**config.mk**
```make
export PLATFORM = ihp-sg13g2
export DESIGN_NAME = priority_irq_encoder
export DESIGN_NICKNAME = d
export VERILOG_FILES = /design/src/rtl/priority_irq_encoder.sv
export SDC_FILE = /design/constraint.sdc
export NUM_CORES = 1
export LEC_CHECK = 0
export BUFFER_PORTS_ARGS = -buffer_cell sg13g2_buf_4
export CAP_MARGIN = 15
export CORE_AREA = 18 18 92 95
export DETAILED_ROUTE_END_ITERATION = 8
export DIE_AREA = 0 0 110 113
export GPL_ROUTABILITY_DRIVEN = 0
export REMOVE_ABC_BUFFERS = 1
export SYNTH_ARGS = -nofsm -noshare
export SYNTH_HDL_FRONTEND = slang
export SYNTH_SLANG_ARGS = --single-unit
```
**constraint.sdc**
```tcl
create_clock -name clk -period 2 [get_ports clk]
set_clock_uncertainty 0.2 [all_clocks]
set_input_delay 0.2 -clock clk [delete_from_list [all_inputs] [get_ports clk]]
set_output_delay 0.2 -clock clk [all_outputs]
set_load 0.02 [all_outputs]
```
**src/rtl/priority_irq_encoder.sv**
```systemverilog
// Edge-captured interrupt priority encoder with a registered valid/ready output stage.
// Define ROUND_ROBIN_EN for rotating-priority arbitration; otherwise the highest index wins.
module priority_irq_encoder #(
    parameter int N = 8
) (
    input  logic                 clk,
    input  logic                 rst,
    input  logic [N-1:0]         req,
    input  logic [N-1:0]         mask,
    input  logic                 out_ready,
    output logic [$clog2(N)-1:0] out_idx,
    output logic                 out_valid,
    output logic [N-1:0]         pending
);
    localparam int W = $clog2(N);

    // Handshake: a grant transfers on a rising edge where out_valid && out_ready;
    // out_idx/out_valid hold steady while out_valid && !out_ready.
    typedef enum logic {
        IDLE    = 1'b0,
        PRESENT = 1'b1
    } state_t;

    state_t         state_q, state_d;
    logic [N-1:0]   req_q, req_d;
    logic [N-1:0]   pending_q, pending_d;
    logic [W-1:0]   out_idx_q, out_idx_d;
    logic           armed_q, armed_d;

    logic           handshake;
    logic [N-1:0]   rise;
    logic [N-1:0]   grant_mask;
    logic [N-1:0]   cand;
    logic [W-1:0]   pick_idx;
    logic           pick_found;

    // armed_q keeps lines already high across reset release from looking like rising edges.
    always_comb begin
        handshake  = (state_q == PRESENT) && out_ready;
        rise       = armed_q ? (req & ~req_q) : '0;
        grant_mask = '0;
        if (handshake) begin
            grant_mask[out_idx_q] = 1'b1;
        end
        cand = pending_q & mask & ~grant_mask;
    end

    always_comb begin
        req_d     = req;
        armed_d   = 1'b1;
        pending_d = (pending_q & ~grant_mask) | rise;
    end

`ifdef ROUND_ROBIN_EN
    logic [W-1:0] last_q, last_d;

    // Search descends from last-1 and wraps, so the last winner has lowest priority.
    always_comb begin
        last_d     = handshake ? out_idx_q : last_q;
        pick_idx   = '0;
        pick_found = 1'b0;
        for (int k = 1; k <= N; k++) begin
            if (!pick_found && cand[(int'(last_d) + N - k) % N]) begin
                pick_idx   = W'((int'(last_d) + N - k) % N);
                pick_found = 1'b1;
            end
        end
    end

    always_ff @(posedge clk or posedge rst) begin
        if (rst) begin
            last_q <= '0;
        end else begin
            last_q <= last_d;
        end
    end
`else
    always_comb begin
        pick_idx   = '0;
        pick_found = 1'b0;
        for (int i = 0; i < N; i++) begin
            if (cand[i]) begin
                pick_idx   = W'(i);
                pick_found = 1'b1;
            end
        end
    end
`endif

    always_comb begin
        state_d = state_q;
        case (state_q)
            IDLE:    if (pick_found) state_d = PRESENT;
            PRESENT: if (handshake && !pick_found) state_d = IDLE;
            default: state_d = IDLE;
        endcase
    end

    always_comb begin
        out_idx_d = out_idx_q;
        if ((state_q == IDLE) || handshake) begin
            out_idx_d = pick_idx;
        end
    end

    always_comb begin
        out_valid = (state_q == PRESENT);
        out_idx   = out_idx_q;
        pending   = pending_q;
    end

    always_ff @(posedge clk or posedge rst) begin
        if (rst) begin
            state_q   <= IDLE;
            req_q     <= '0;
            pending_q <= '0;
            out_idx_q <= '0;
            armed_q   <= 1'b0;
        end else begin
            state_q   <= state_d;
            req_q     <= req_d;
            pending_q <= pending_d;
            out_idx_q <= out_idx_d;
            armed_q   <= armed_d;
        end
    end
endmodule

```
[Yosys cells after proc, flatten, opt, wreduce, memory -nomap -nowiden]
Index checks and enable logic that the tools add are counted.
Storage, ports and cells
  register bits: 21
Cells by class
  magnitude comparators: 2
  muxes and demuxes: 22
  bitwise operators: 8
  reduce and logical (&&, ||, !) cells: 5
Operators by type and width (count)
  8-bit AND: 4
  3-bit two-way mux: 6
  8-bit two-way mux: 2
  8-bit NOT: 2
  1-bit two-way mux: 12
  8-bit bitwise OR: 1
  3-bit by 4-bit less-than comparator with 1-bit output, second input constant: 1
  1-bit demux with 3-bit select: 1
  3-bit by 1-bit >= comparator with 1-bit output, second input constant: 1
  1-bit logical AND: 3
  1-bit one-hot mux with 2 select lines: 1
  1-bit zero test: 1
  1-bit logical OR: 1
  1-bit NOT: 1

[Logic depth before layout (Yosys ltp)]
Gate-level depths: netlist (run 1).
  word-level depth: 19
  depth in mapped cells: 6

[Worst setup path after synthesis (run 1)]
No wires, ideal clock.
  path type: reg2reg
  start point: reg state_q (netlist: out_valid)
  end point: reg state_q (netlist: out_valid)
  setup time: 0.127 ns
  arrival time: 0.884 ns
  required time: 1.673 ns
  path slack: 0.789 ns
  stages on the path, launching flop included: 6
  path through: dfrbpq_1 > nand3_1 > o21ai_1 > o21ai_1 > nor3_2 > nand3_1
On the way
  longest elaborated chain between the ends: 16
  elaborated cells on any way between the ends: 18
  classes of those cells: mux (12); bitwise (3); reduce/logical (3)
Ends and longest elaborated chain
  start, declared: RTL line 24  | state_t state_q, state_d;
  start signal, assigned: RTL line 120  | state_q <= state_d;
  1-bit logical AND: RTL line 39  | handshake = (state_q == PRESENT) && out_ready;
  8-bit two-way mux: RTL line 42  | if (handshake) begin
  8-bit NOT: RTL line 45  | cand = pending_q & mask & ~grant_mask;
  8-bit AND: RTL line 45
  1-bit two-way mux (8 in series): RTL line 82  | if (cand[i]) begin
  1-bit zero test: RTL line 94  | PRESENT: if (handshake && !pick_found) state_d = IDLE;
  1-bit logical AND: RTL line 94
  1-bit two-way mux: RTL line 94
  1-bit one-hot mux with 2 select lines *: RTL line 92  | case (state_q)
  named net state_d: RTL line 24
Mark *: on every way through the listed nets, which the timed path passes. The rest lies on a longest branch.
A chain may end at the register's enable or synchronous reset.

[Worst setup path in the final report (run 1)]
  start point: reg state_q (netlist: out_valid)
  end point: reg out_idx_q[0] (netlist: out_idx[0])
On the way
  longest elaborated chain between the ends: 11
  elaborated cells on any way between the ends: 13
  classes of those cells: mux (8); bitwise (3); reduce/logical (2)
Ends and longest elaborated chain
  1-bit logical AND: RTL line 39
  8-bit two-way mux: RTL line 42
  8-bit NOT: RTL line 45
  8-bit AND: RTL line 45
  1-bit two-way mux: RTL line 82
  3-bit two-way mux (6 in series): RTL line 82
  end signal, assigned: RTL line 123  | out_idx_q <= out_idx_d;
  end, declared: RTL line 27  | logic [W-1:0] out_idx_q, out_idx_d;
Several ways; a longest one is shown, not always the timed one.

==> results of run 1 <==
[cell usage after synthesis]
cell | count | share of area
dfrbpq_1 | 21 | 0.62
o21ai_1 | 21 | 0.11
nand2_1 | 11 | 0.048
inv_1 | 8 | 0.026
and2_1 | 5 | 0.027
nor2_1 | 5 | 0.022
a22oi_1 | 3 | 0.020
nand2b_1 | 3 | 0.016
or2_1 | 3 | 0.016
nand3_1 | 2 | 0.011
nand3b_1 | 2 | 0.015
a21o_1 | 1 | 0.0076
a21oi_1 | 1 | 0.0055
a21oi_2 | 1 | 0.0087
and3_1 | 1 | 0.0076
buf_4 | 1 | 0.0087
nor2b_1 | 1 | 0.0055
nor2b_2 | 1 | 0.0076
nor3_2 | 1 | 0.0098
tiehi | 1 | 0.0044
[worst reg2reg max path, stage delays in order (launching register included)]
cell	delay, ns
dfrbpq_1	0.23
nand3b_1	0.27
o21ai_1	0.19
a22oi_1	0.09
o21ai_1	0.15
a21o_1	0.13
[metrics by stage]
step           setup slack (ns)  hold slack, ns  utilization
2_1_floorplan            0.7885         0.03223            -
3_3_place_gp             0.6641         0.04647       0.3781
3_5_place_dp             0.6223         0.04973       0.3781
4_1_cts                  0.6258         0.05953       0.4176
5_1_grt                  0.5001         0.06088       0.4176
6_report                 0.6169         0.06019       0.4176
[registers in the layout, summed over array words and instances, names as in the netlist]
name       count
pending        8
req_q          8
out_idx        3
armed_q        1
out_valid      1
[worst paths after layout]
| check | to | cells after the start | slack (ns) | from |
|---|---|---|---|---|
| setup / recovery | out_idx[0]$_DFFE_PP0P_ | 5 | 0.62 | out_valid$_DFF_PP0_ |
| hold / removal | pending[1]$_DFF_PP0_ | 1 | 0.06 | req_q[1]$_DFF_PP0_ |
| setup reg to reg | out_idx[0]$_DFFE_PP0P_ | 5 | 0.62 | out_valid$_DFF_PP0_ |
| hold reg to reg | pending[1]$_DFF_PP0_ | 1 | 0.06 | req_q[1]$_DFF_PP0_ |
| max in group asynchronous | pending[6]$_DFF_PP0_ | 3 | 1.17 | rst |
| min in group asynchronous | req_q[4]$_DFF_PP0_ | 2 | 0.14 | rst |
[routing by layer]
| metal | vias to the layer above | share of wire | global-route usage |
|---|---|---|---|
| Metal5 | - | 0 | 0 |
| Metal1 | 418 | - | - |
| Metal2 | 324 | 0.58 | 0.1171 |
| Metal3 | 18 | 0.40 | 0.06072 |
| Metal4 | 0 | 0.019 | 0 |
[logic make-up after synthesis]
kind of cell,synth area share
flops,0.6184
compound gates,0.1559
simple gates,0.1865
buf+inv,0.03490
other cells,0.004362
[final cells by class]
class,instances,area [um^2]
clock buffers,5,72.58
clock inverters,3,16.33
fillers,353,3233
inverters,8,43.55
multi-input cells,62,569.7
flip-flops and latches,21,1029
tie cells,1,7.258
repair buffers,40,580.6
[power by group]
| group | internal [W] | total [W] | switching (W) |
|---|---|---|---|
| Sequential | 0.000696 | 0.000759 | 0.0000632 |
| Combinational | 0.000198 | 0.000411 | 0.000213 |
| Clock | 0.0000966 | 0.000193 | 0.0000958 |
[repair_timing]
action,4_1_cts,5_1_grt
setup buffers,0,0
gates resized for setup,0,0
hold endpoints to repair,15,0
hold buffers,8,0
==> results, run 1 <==
- The register bit total from synthesis is 21.
- Grouping stages by cell kind, the critical path spends the most delay in compound AO/OA/AOI/OAI gates.
- After routing the design area is 0.002319 mm^2.
- The final count of hold timing violations is 0.
- Clock tree synthesis found a total of 21 sinks.
- The flow ran to the end, and the final reports show no timing, DRC or antenna violations.
- The number of global-route vias before repair was 849.
- Detailed placement ended at an HPWL of 2.644 mm.
- The total buffers and inverters traversed by the critical path is 0.
- Power comes to 0.001362 W.
- The final standard cell count with taps included and fillers excluded is 140.
- Global routing finished with a remaining overflow of 0.
- STA classifies the critical path endpoint as a flop.
- On the critical path, the stage with the largest delay is an instance of nand3b_1.
- The vertical die dimension is 113 um.
- The final setup violation count is 0.
- The die covers 0.01243 mm^2.
- The well-tap cell count is 0.
- The DRC violation count after routing is 0.
- The first detailed-routing pass ran for 4 iterations.
- The starting density of the core is 0.2997.
- TritonCTS built the clock tree.
- The final-layout setup total negative slack is 0 ns.
- The cell area reported after detailed placement is 0.002099 mm^2.
- The library cells used most frequently in the layout, excluding fill and tap cells, are buf_4, o21ai_1, dfrbpq_1.
- The worst slew margin relative to its limit is 0.8926.
- The insertion delay of the later-clocked pin in the worst-skew pair is 0.19 ns.
- The time the final worst path needs with I/O delays and setup is 1.383 ns.
- The largest buffer count on any clock path is 2.
- The min-delay analysis places its worst path in the category reg -> reg.
- After detailed routing, the number of vias per cell comes to 5.429.
- Including well taps, the total number of placed cells is 124.
- At the pin with the least slew margin, the transition time is 0.2693 ns.
- The number of different library cells used by synthesis comes to 20.
- The most common cell type on the critical path is o21ai_1.
- On the worst path, the slowest cell contributes a delay of 0.27 ns.
- The count of nets left with antenna violations after detail routing is 0.
- The maximum ir drop on the vdd rail is 4.560 mV.
- Measured along the x axis, the die boundary spans 110 um.
- The library cell used most frequently in the layout, excluding fill and tap cells, is buf_4.
- Setup repair after global routing left no endpoint under its margin.
- Counting every instance in the synthesized netlist gives 93.
- The nature of the critical path startpoint is a flop.
- The growth of design area from synthesis to finish is 39.37%.
- Static timing analysis puts the maximum clock frequency at 723.0 MHz.
- The overall via count from detail_route is 760.
- The count of buffers added on input and output ports is 30.
- The total CTS buffers is 5.
- At the worst endpoint, the required time is 1.88 ns.
- The wire length of the first global-routing pass is 5.436 mm.
- The worst setup path is of the reg -> reg kind.
- In the final layout, the share of cells above drive strength 1 is 0.2714.
- The net count of the finished layout is 158.
- The synthesized netlist occupies a cell area of 0.001664 mm^2.
- At the worst endpoint, the arrival time is 1.26 ns.
- The maximum fanout along the worst path is 6.
- Of the synthesized area, sequential elements account for 0.6184.
- The tool flagged a number of max-cap violations equal to 0.
- Of the available clock period, the critical path in the final layout requires 0.6916.
- Row generation in the floorplan step produced 20 rows.
- The number of antenna diodes in the final layout is 0.
- The post-route Metal2 wirelength is 1.906 mm.
- In the detailed route, the total length drawn on Metal4 is 64 um.
- The violation count after the first detailed-route iteration is 58.
- The largest net degree at the start of global routing is 9.
- The number of max-fanout violations in the final report is 0.
- The static power due to leakage is 216.3 nW.
- The core box area is 0.005552 mm^2.
- In this run the power density over the cells is 587.5 mW/mm^2.
- A synthesized cell averages 17.89 um^2.
- The critical path goes through nand3b_1 -> o21ai_1 -> a22oi_1 -> o21ai_1 -> a21o_1.
- In the global route stage, overall resource usage came out at 0.04227.
- The number of pins exceeding their max-slew limit in the final report is 0.
- After clock tree synthesis, the clock-pin slew on the worst setup and hold paths is 0.04 ns.
- The number of antenna violations at the first check in global routing came to 0.
- The number of H-tree levels is 2.
- The count of synthesis-stage warnings from yosys is 1.
- The routed design uses 1.318 mm of Metal3 wire.
- The final wirelength is 3.288 mm.
- The top-level port count is 31.
- The buffer type at the clock tree root is buf_4.
- The average wire per cell in the routed design is 23.49 um.
Power figures use the tool's default switching activity.
==> run 2: changes to the inputs <==
==> constraint.sdc (replaced) <==
create_clock -name clk -period 1.2 [get_ports clk]
set_clock_uncertainty 0.2 [all_clocks]
set_input_delay 0.12 -clock clk [delete_from_list [all_inputs] [get_ports clk]]
set_output_delay 0.12 -clock clk [all_outputs]
set_load 0.02 [all_outputs]
==> run 2 against run 1 <==
  * Cell count is 11% higher
  * Total power is 75% higher
  * Combinational power is 91% higher
  * Maximum frequency is 19% higher
  * Sequential power is 67% higher
  * Die area stayed put
  * Sequential share of layout area is 2.6 points lower
==> results, run 2 (synthesis gave the netlist of run 1 again) <==
- Run status: finished clean (unchanged).
- The number of max-capacitance violations reported came to 0 (unchanged).
- The die width is 110 um (unchanged).
- The detailed placer's ending HPWL was 2.792 mm (was 2.644 mm).
- The row count is 20 (unchanged).
- The final wirelength is 3.680 mm (was 3.288 mm).
- The post-CTS clock slew at the launch and capture registers of the worst setup and hold paths is 0.04 ns (about the same).
- The critical path arrival is 1.04 ns (was 1.26 ns).
- The layout cell share with drive strength beyond 1 is 0.2968 (was 0.2714).
- The most common cell after layout, fill and taps aside was buf_4 (unchanged).
- The final-layout setup total negative slack is 0 ns (unchanged).
- The required time at the worst-slack endpoint is 1.08 ns (was 1.88 ns).
- The depth of the worst register-to-register path is 6 (was 5).
- The average wire per cell in the routed design came to 23.74 um (was 23.49 um).
- The total CTS buffers is 5 (unchanged).
- The largest buffer count on any clock path is 2 (unchanged).
- The insertion delay of the later-clocked pin in the worst-skew pair came to 0.19 ns (about the same).
- The vertical die dimension was 113 um (unchanged).
- The static power due to leakage is 209.9 nW (was 216.3 nW).
- The worst slew margin relative to its limit is 0.9310 (was 0.8926).
- The origin of the worst min-delay path is mask[0] (was req_q[1]$_DFF_PP0_).
- The overall via count from detail_route was 821 (was 760).
- RSZ-0062 raised after global routing: yes (was no).
- The final setup violation count was 0 (unchanged).
- The nature of the critical path startpoint was a flop (unchanged).
- The core box area came to 0.005552 mm^2 (unchanged).
- The DRC violation count after routing is 0 (unchanged).
- The number of inserted diodes is 0 (unchanged).
- The top-level port count is 31 (unchanged).
- The net count of the finished layout is 173 (was 158).
- The post-detailed-route via-to-cell ratio is 5.297 (was 5.429).
- The violation count after the first detailed-route iteration is 62 (was 58).
- The leftover overflow at the end of global routing came to 0 (unchanged).
- The start of the worst register-to-register path is out_idx[0]$_DFFE_PP0P_ (was out_valid$_DFF_PP0_).
- The number of global-route vias before repair is 826 (was 849).
- The time the final worst path needs with I/O delays and setup is 1.167 ns (was 1.383 ns).
- The post-route Metal2 wirelength is 2.283 mm (was 1.906 mm).
- The number of cells on the worst hold path came to 5 (was 1).
- The setup slack on the worst flop-to-flop path is 0.03 ns (was 0.62 ns).
- The slew at the pin closest to its max-slew limit was 0.1730 ns (was 0.2693 ns).
- The growth of design area from synthesis to finish is 48.86% (was 39.37%).
- The maximum clock frequency was 857.2 MHz (was 723.0 MHz).
- The maximum fanout along the worst path is 5 (was 6).
- The maximum ir drop on the vdd rail is 8.732 mV (was 4.560 mV).
- The terminus of the critical flop-to-flop path is out_idx[0]$_DFFE_PP0P_ (unchanged).
- The worst-case setup slack after placement is -0.05510 ns (was 0.6223 ns).
- The final count of hold timing violations is 0 (unchanged).
- The area of the die is 0.01243 mm^2 (unchanged).
- The total length of routed Metal3 wires is 1.373 mm (was 1.318 mm).
- The number of max-fanout violations in the final report was 0 (unchanged).
- The power density of the placed cells is 961.5 mW/mm^2 (was 587.5 mW/mm^2).
- The critical path capture point type is a flop (unchanged).
- The number of antenna violations at the first check in global routing is 0 (unchanged).
- The total routing resource utilization after global routing is 0.04371 (was 0.04227).
- The iteration count of the initial detailed-routing pass is 5 (was 4).
- The wire length of the first global-routing pass was 5.608 mm (was 5.436 mm).
- The clock tree from TritonCTS is done (unchanged).
- The buffer type at the clock tree root is buf_4 (unchanged).
- The number of H-tree levels was 2 (unchanged).
- Highest-count cells in the layout ignoring fill and taps: buf_4, o21ai_1, dfrbpq_1 (unchanged).
- The fraction of the cycle the final worst path needs was 0.9722 (was 0.6916).
- The count of nets left with antenna violations after detail routing came to 0 (unchanged).
- The worst hold-check path type is in -> reg (was reg -> reg).
- The Metal4 wire length came to 23 um (was 64 um).
- The largest net degree at the start of global routing is 9 (unchanged).
- The start-to-end type of the worst setup path is reg -> reg (unchanged).
- The number of pins exceeding their max-slew limit in the final report is 0 (unchanged).
- The starting density of the core was 0.2997 (unchanged).
- The final critical-path setup slack is 0.03340 ns (was 0.6169 ns).
- The number of buffer cells added on primary ports is 30 (unchanged).
- The well-tap cell count came to 0 (unchanged).
- The endpoint of the worst hold-timing path was out_valid$_DFF_PP0_ (was pending[1]$_DFF_PP0_).
- The total number of clock tree sinks was 21 (unchanged).
## run 2: cell count changes in the layout (fill, tap and decap cells not counted), sizes merged
cell / change
buf: +14
dlygate4sd3: +1
## run 2: what timing repair did
item,4_1_cts,5_1_grt
endpoints found under the hold margin,18,0
pin swaps,2,8
endpoints found under the setup margin,4,4
hold buffers,9,0
gates resized for setup,0,4
setup buffers,2,6
## run 2: metal layers
metal / track usage / part of all wire
Metal5: 0 / 0
Metal4: 0 / 0.0063
Metal2: 0.1285 / 0.62
Metal3: 0.05755 / 0.37
## run 2: area by class of cell
type | count | area (um^2)
Tie cell | 1 | 7.258
Clock inverter | 3 | 16.33
Timing Repair Buffer | 55 | 727.6
Clock buffer | 5 | 72.58
Sequential cell | 21 | 1034
Inverter | 8 | 43.55
Multi-Input combinational cell | 62 | 575.2
Fill cell | 343 | 3075
## run 2: worst max path at each step
stage	from	to	slack [ns]	depth (start not counted)
detailed placement	out_ready	out_valid$_DFF_PP0_	-0.06	6
floorplan	out_valid$_DFF_PP0_	out_valid$_DFF_PP0_	-0.01	5
finish	out_idx[0]$_DFFE_PP0P_	out_idx[0]$_DFFE_PP0P_	0.03	6
global placement	out_valid$_DFF_PP0_	out_idx[0]$_DFFE_PP0P_	-0.02	5
global route	out_valid$_DFF_PP0_	out_valid$_DFF_PP0_	-0.03	6
CTS	out_idx[1]$_DFFE_PP0P_	out_idx[0]$_DFFE_PP0P_	0.005	5
## run 2: power breakdown
group / switching [W] / internal, W
Combinational: 0.000392 / 0.000395
Sequential: 0.000103 / 0.00117
Clock: 0.000164 / 0.000161
## run 2: stage by stage
step                      cells  hold WS [ns]  area [um^2]  total power (W)    util
after floorplan              92      -0.04777         1649         0.001611       -
after global placement      131       0.01524         2165         0.001968  0.3899
after detailed placement    131       0.01616         2165         0.001982  0.3899
after CTS                   150       0.03870         2429         0.002344  0.4376
after global routing        155       0.06426         2477         0.002506  0.4461
final                       155       0.05156         2477         0.002381  0.4461
## run 2: critical path, cell delays in order, from the launching register on
cell and delay (ns):
dfrbpq_1 0.19, nand3b_1 0.11, buf_4 0.10, o21ai_1 0.13
a22oi_1 0.09, o21ai_1 0.11, a21o_1 0.13
==> run 3: changes to the inputs <==
--- a/config.mk
+++ b/config.mk
@@ -5,12 +5,14 @@
 export SDC_FILE = /design/constraint.sdc
 export NUM_CORES = 1
 export LEC_CHECK = 0
+export ABC_AREA = 1
 export BUFFER_PORTS_ARGS = -buffer_cell sg13g2_buf_4
 export CAP_MARGIN = 15
-export CORE_AREA = 18 18 92 95
+export CORE_AREA = 18 18 81 84
 export DETAILED_ROUTE_END_ITERATION = 8
-export DIE_AREA = 0 0 110 113
+export DIE_AREA = 0 0 99 102
 export GPL_ROUTABILITY_DRIVEN = 0
+export PLACE_DENSITY = 0.7
 export REMOVE_ABC_BUFFERS = 1
 export SYNTH_ARGS = -nofsm -noshare
 export SYNTH_HDL_FRONTEND = slang
==> run 3 against run 2 <==
  * The flow now finishes with violations (negative setup slack)
  * Sequential power hardly changed
  * Combinational power is 2% higher
  * Sequential share of layout area is 0.22 points higher
  * First-iteration DRC count is 26% higher
  * Routed wire length is 9.7% lower
  * Highest routed layer unchanged
  * Maximum frequency is 8.1% lower
  * Non-clock buffer count is 5 higher
  * Total power is 4.3% lower
  * Cell count is 4.5% higher
  * Sequential cell count stayed put
==> results, run 3 <==
- Cell chain of the critical path: inv_1 -> nor2_2 -> inv_1 -> o21ai_1 -> nor2b_1 -> nor2b_1 -> buf_1 -> nand2_1 -> a22oi_1 (was nand3b_1 -> buf_4 -> o21ai_1 -> a22oi_1 -> o21ai_1 -> a21o_1).
- The share of cell area taken by muxes after synthesis is 0 (unchanged).
- The growth of design area from synthesis to finish is 51.73% (was 48.86%).
- The area of the die was 0.01010 mm^2 (was 0.01243 mm^2).
- The average cell area after synthesis is 17.28 um^2 (was 17.89 um^2).
- The number of max-capacitance violations reported came to 0 (unchanged).
- The worst hold-check path type is in -> reg (unchanged).
- The net switching power of the design is 0.0006138 W (was 0.0006592 W).
- The total routing resource utilization after global routing is 0.05121 (was 0.04371).
- The slew at the pin closest to its max-slew limit is 0.2250 ns (was 0.1730 ns).
- The maximum clock frequency is 787.9 MHz (was 857.2 MHz).
- The number of different library cells in the post-synthesis netlist came to 16 (was 20).
- The portion of synthesized cell area occupied by the leading cell type is 0.6335 (was 0.6184).
- The number of instances in the synthesized netlist is 94 (was 93).
- The cell taking the most area after synthesis is dfrbpq_1 (unchanged).
- The final count of hold timing violations was 0 (unchanged).
- The well-tap cell count came to 0 (unchanged).
- The average wire per cell in the routed design came to 20.51 um (was 23.74 um).
- The most repeated cell in the gate-level netlist after synthesis is dfrbpq_1.
- The number of global-route vias before repair is 902 (was 826).
- The count of synthesis-stage warnings from yosys is 1 (unchanged).
- The final setup violation count is 3 (was 0).
- The fraction of synthesized cell area in xor and xnor cells is 0 (unchanged).
- The number of antenna violations at the first check in global routing is 0 (unchanged).
- The maximum ir drop on the vdd rail came to 11.69 mV (was 8.732 mV).
- The time the final worst path needs with I/O delays and setup came to 1.269 ns (was 1.167 ns).
- The final critical-path setup slack was -0.06918 ns (was 0.03340 ns).
- The number of pins exceeding their max-slew limit in the final report is 0 (unchanged).
- Highest-count cells in the layout ignoring fill and taps: buf_4, nand2_1, buf_1 (was buf_4, o21ai_1, dfrbpq_1).
- The die width was 99 um (was 110 um).
- The most common cell after layout, fill and taps aside is buf_4 (unchanged).
- The leftover overflow at the end of global routing was 0 (unchanged).
- The buffer type at the clock tree root is buf_2 (was buf_4).
- The final standard cell count with taps included and fillers excluded is 162 (was 155).
- The final hold slack was 0.02605 ns (was 0.05156 ns).
- The internal power summed over all cells is 0.001665 W (was 0.001722 W).
- The largest buffer count on any clock path is 2 (unchanged).
- The largest incremental delay on the critical path is 0.22 ns (was 0.19 ns).
- Run status: complete, but fails checks (was finished clean).
- The layout cell share with drive strength beyond 1 is 0.2716 (was 0.2968).
- RSZ-0062 raised after global routing: yes (unchanged).
- The origin of the worst min-delay path is out_ready (was mask[0]).
- The overall via count from detail_route was 795 (was 821).
- The nature of the critical path startpoint is a flop (unchanged).
- The final wirelength is 3.322 mm (was 3.680 mm).
- The switching power share of the total is 0.2694 (was 0.2768).
- The main combinational cell family by area after synthesis is simple AND/OR/NAND/NOR gates (unchanged).
- The clock tree from TritonCTS is done (unchanged).
- Cell types with the largest area share after synthesis: dfrbpq_1, nand2_1, inv_1 (was dfrbpq_1, o21ai_1, nand2_1).
- The iteration count of the initial detailed-routing pass is 3 (was 5).
- The total number of clock tree sinks is 21 (unchanged).
- The detailed placer's ending HPWL is 2.533 mm (was 2.792 mm).
- The power share of the combinational group is 0.351 (was 0.330).
- The net count of the finished layout is 180 (was 173).
- The critical path arrival came to 1.12 ns (was 1.04 ns).
- The clock network fraction of total power is 0.103 (was 0.137).
- The starting density of the core is 0.4050 (was 0.2997).
- The total CTS buffers is 5 (unchanged).
- The post-detailed-route via-to-cell ratio is 4.907 (was 5.297).
- The vertical die dimension was 102 um (was 113 um).
- The post-synthesis cell area is 0.001624 mm^2 (was 0.001664 mm^2).
- The start-to-end type of the worst setup path is reg -> reg (unchanged).
- The number of buffer cells added on primary ports is 30 (unchanged).
- The wire length of the first global-routing pass is 5.500 mm (was 5.608 mm).
- The number of placed instances, taps included was 133 (was 131).
- The power density of the placed cells is 924.8 mW/mm^2 (was 961.5 mW/mm^2).
- The basic-gate share of the synthesized area counting and, or, nand and nor cells is 0.2358 (was 0.1865).
- The critical path startpoint is out_idx[2]$_DFFE_PP0P_ (was out_idx[0]$_DFFE_PP0P_).
- The row count is 17 (was 20).
- The worst slew margin relative to its limit is 0.9103 (was 0.9310).
- The required time at the worst-slack endpoint is 1.05 ns (was 1.08 ns).
- Commonest cells in the synthesized netlist: dfrbpq_1, nand2_1, inv_1, nor2b_1, o21ai_1 (was dfrbpq_1, o21ai_1, nand2_1, inv_1).
- The maximum fanout along the worst path came to 4 (was 5).
- The start of the worst register-to-register path is out_idx[2]$_DFFE_PP0P_ (was out_idx[0]$_DFFE_PP0P_).
- The critical path capture point type is a flop (unchanged).
- The violation count after the first detailed-route iteration is 78 (was 62).
- The core box area is 0.004010 mm^2 (was 0.005552 mm^2).
- The most common flop cell mapped by yosys is dfrbpq_1 (unchanged).
- The part of the power in registers is 0.546 (was 0.533).
- The setup slack on the worst flop-to-flop path came to -0.07 ns (was 0.03 ns).
- The register bit total from synthesis was 21 (unchanged).
- The terminus of the critical flop-to-flop path is out_idx[1]$_DFFE_PP0P_ (was out_idx[0]$_DFFE_PP0P_).
- The share of the synthesized area in compound gates (AO/OA/AOI/OAI) was 0.07931 (was 0.1559).
- The count of nets left with antenna violations after detail routing is 0 (unchanged).
- The post-CTS clock slew at the launch and capture registers of the worst setup and hold paths is 0.05 ns (was 0.04 ns).
- The final reports fail on negative setup slack.
- The DRC violation count after routing came to 0 (unchanged).
- The register area share after synthesis was 0.6335 (was 0.6184).
- The number of H-tree levels was 2 (unchanged).
- The depth of the worst register-to-register path is 9 (was 6).
- The number of max-fanout violations in the final report is 0 (unchanged).
- The largest net degree at the start of global routing is 9 (unchanged).
- The static power due to leakage is 114.8 nW (was 209.9 nW).
- The insertion delay of the later-clocked pin in the worst-skew pair is 0.19 ns (about the same).
- The standard cell with the maximum stage delay on the critical path is dfrbpq_2 (was dfrbpq_1).
- The end-of-flow core utilization is 0.6145 (was 0.4461).
- The end of the critical path is out_idx[1]$_DFFE_PP0P_ (was out_idx[0]$_DFFE_PP0P_).
- The fraction of the cycle the final worst path needs is 1.058 (was 0.9722).
- The number of inserted diodes came to 0 (unchanged).
- The top-level port count came to 31 (unchanged).
-- run 3: through the flow --
| step | power [W] | area [um^2] | setup TNS, ns | worst slack (ns) |
|---|---|---|---|---|
| finish | 0.002279 | 2464 | -0.1285 | -0.06918 |
| CTS | 0.002270 | 2410 | -0.02414 | -0.02414 |
| detailed placement | 0.001969 | 2125 | -0.05700 | -0.03127 |
| global placement | 0.001961 | 2125 | -0.0003951 | -0.0003951 |
| global route | 0.002433 | 2464 | -0.6092 | -0.1800 |
| floorplan | 0.001607 | 1624 | 0 | 0.002546 |
-- run 3: worst max-delay path, delay by kind of cell (launching register included) --
kind | cells | cell delay (ns)
buffers and inverters | 3 | 0.20
AOI/OAI and AO/OA | 2 | 0.22
DFF | 1 | 0.22
and+or+nand+nor | 4 | 0.30
-- run 3: power groups by stage --
stage	Combinational (W)	Sequential [W]	Clock [W]
global placement	0.000707	0.00125	0
global route	0.000892	0.00126	0.000283
finish	0.000799	0.00124	0.000236
CTS	0.000780	0.00125	0.000244
detailed placement	0.000715	0.00125	0
floorplan	0.000277	0.00133	0
-- run 3: kinds of logic after synthesis --
family                 Yosys count
AO/OA/AOI/OAI                   14
buffers and inverters           14
flip-flops                      21
other                            1
AND/OR/NAND/NOR                 44
-- run 3: worst min-delay path by stage --
stage / end / slack, ns / cells past startpoint
2_1_floorplan: req_q[0]$_DFF_PP0_ / -0.05 / 0
3_3_place_gp: req_q[6]$_DFF_PP0_ / 0.02 / 1
3_5_place_dp: req_q[5]$_DFF_PP0_ / 0.02 / 1
4_1_cts: req_q[2]$_DFF_PP0_ / 0.009 / 2
5_1_grt: out_idx[2]$_DFFE_PP0P_ / 0.009 / 3
6_report: out_idx[2]$_DFFE_PP0P_ / 0.03 / 3
-- run 3: layer usage --
metal   wire, um  GRT usage  vias to the layer above  part of all wire
Metal1         -          -                      446                 -
Metal2      1848     0.1316                      339              0.56
Metal3      1435    0.07841                       10              0.43
Metal4        38          0                        0             0.011
Metal5         0          0                        -                 0
-- run 3: timing repair --
action,4_1_cts,5_1_grt
hold endpoints to repair,18,3
setup endpoints to repair,4,5
hold buffers,10,1
setup buffers,6,6
pin swaps,3,4
resized for setup,5,2
-- run 3: area by class of cell --
class | count | area [um^2]
clock buffer | 5 | 45.36
clock inverter | 3 | 16.33
fill | 211 | 1546
inverter | 14 | 76.20
multi-input combinational | 58 | 531.6
sequential | 21 | 1034
tie | 1 | 7.258
timing repair buffer | 60 | 753.0
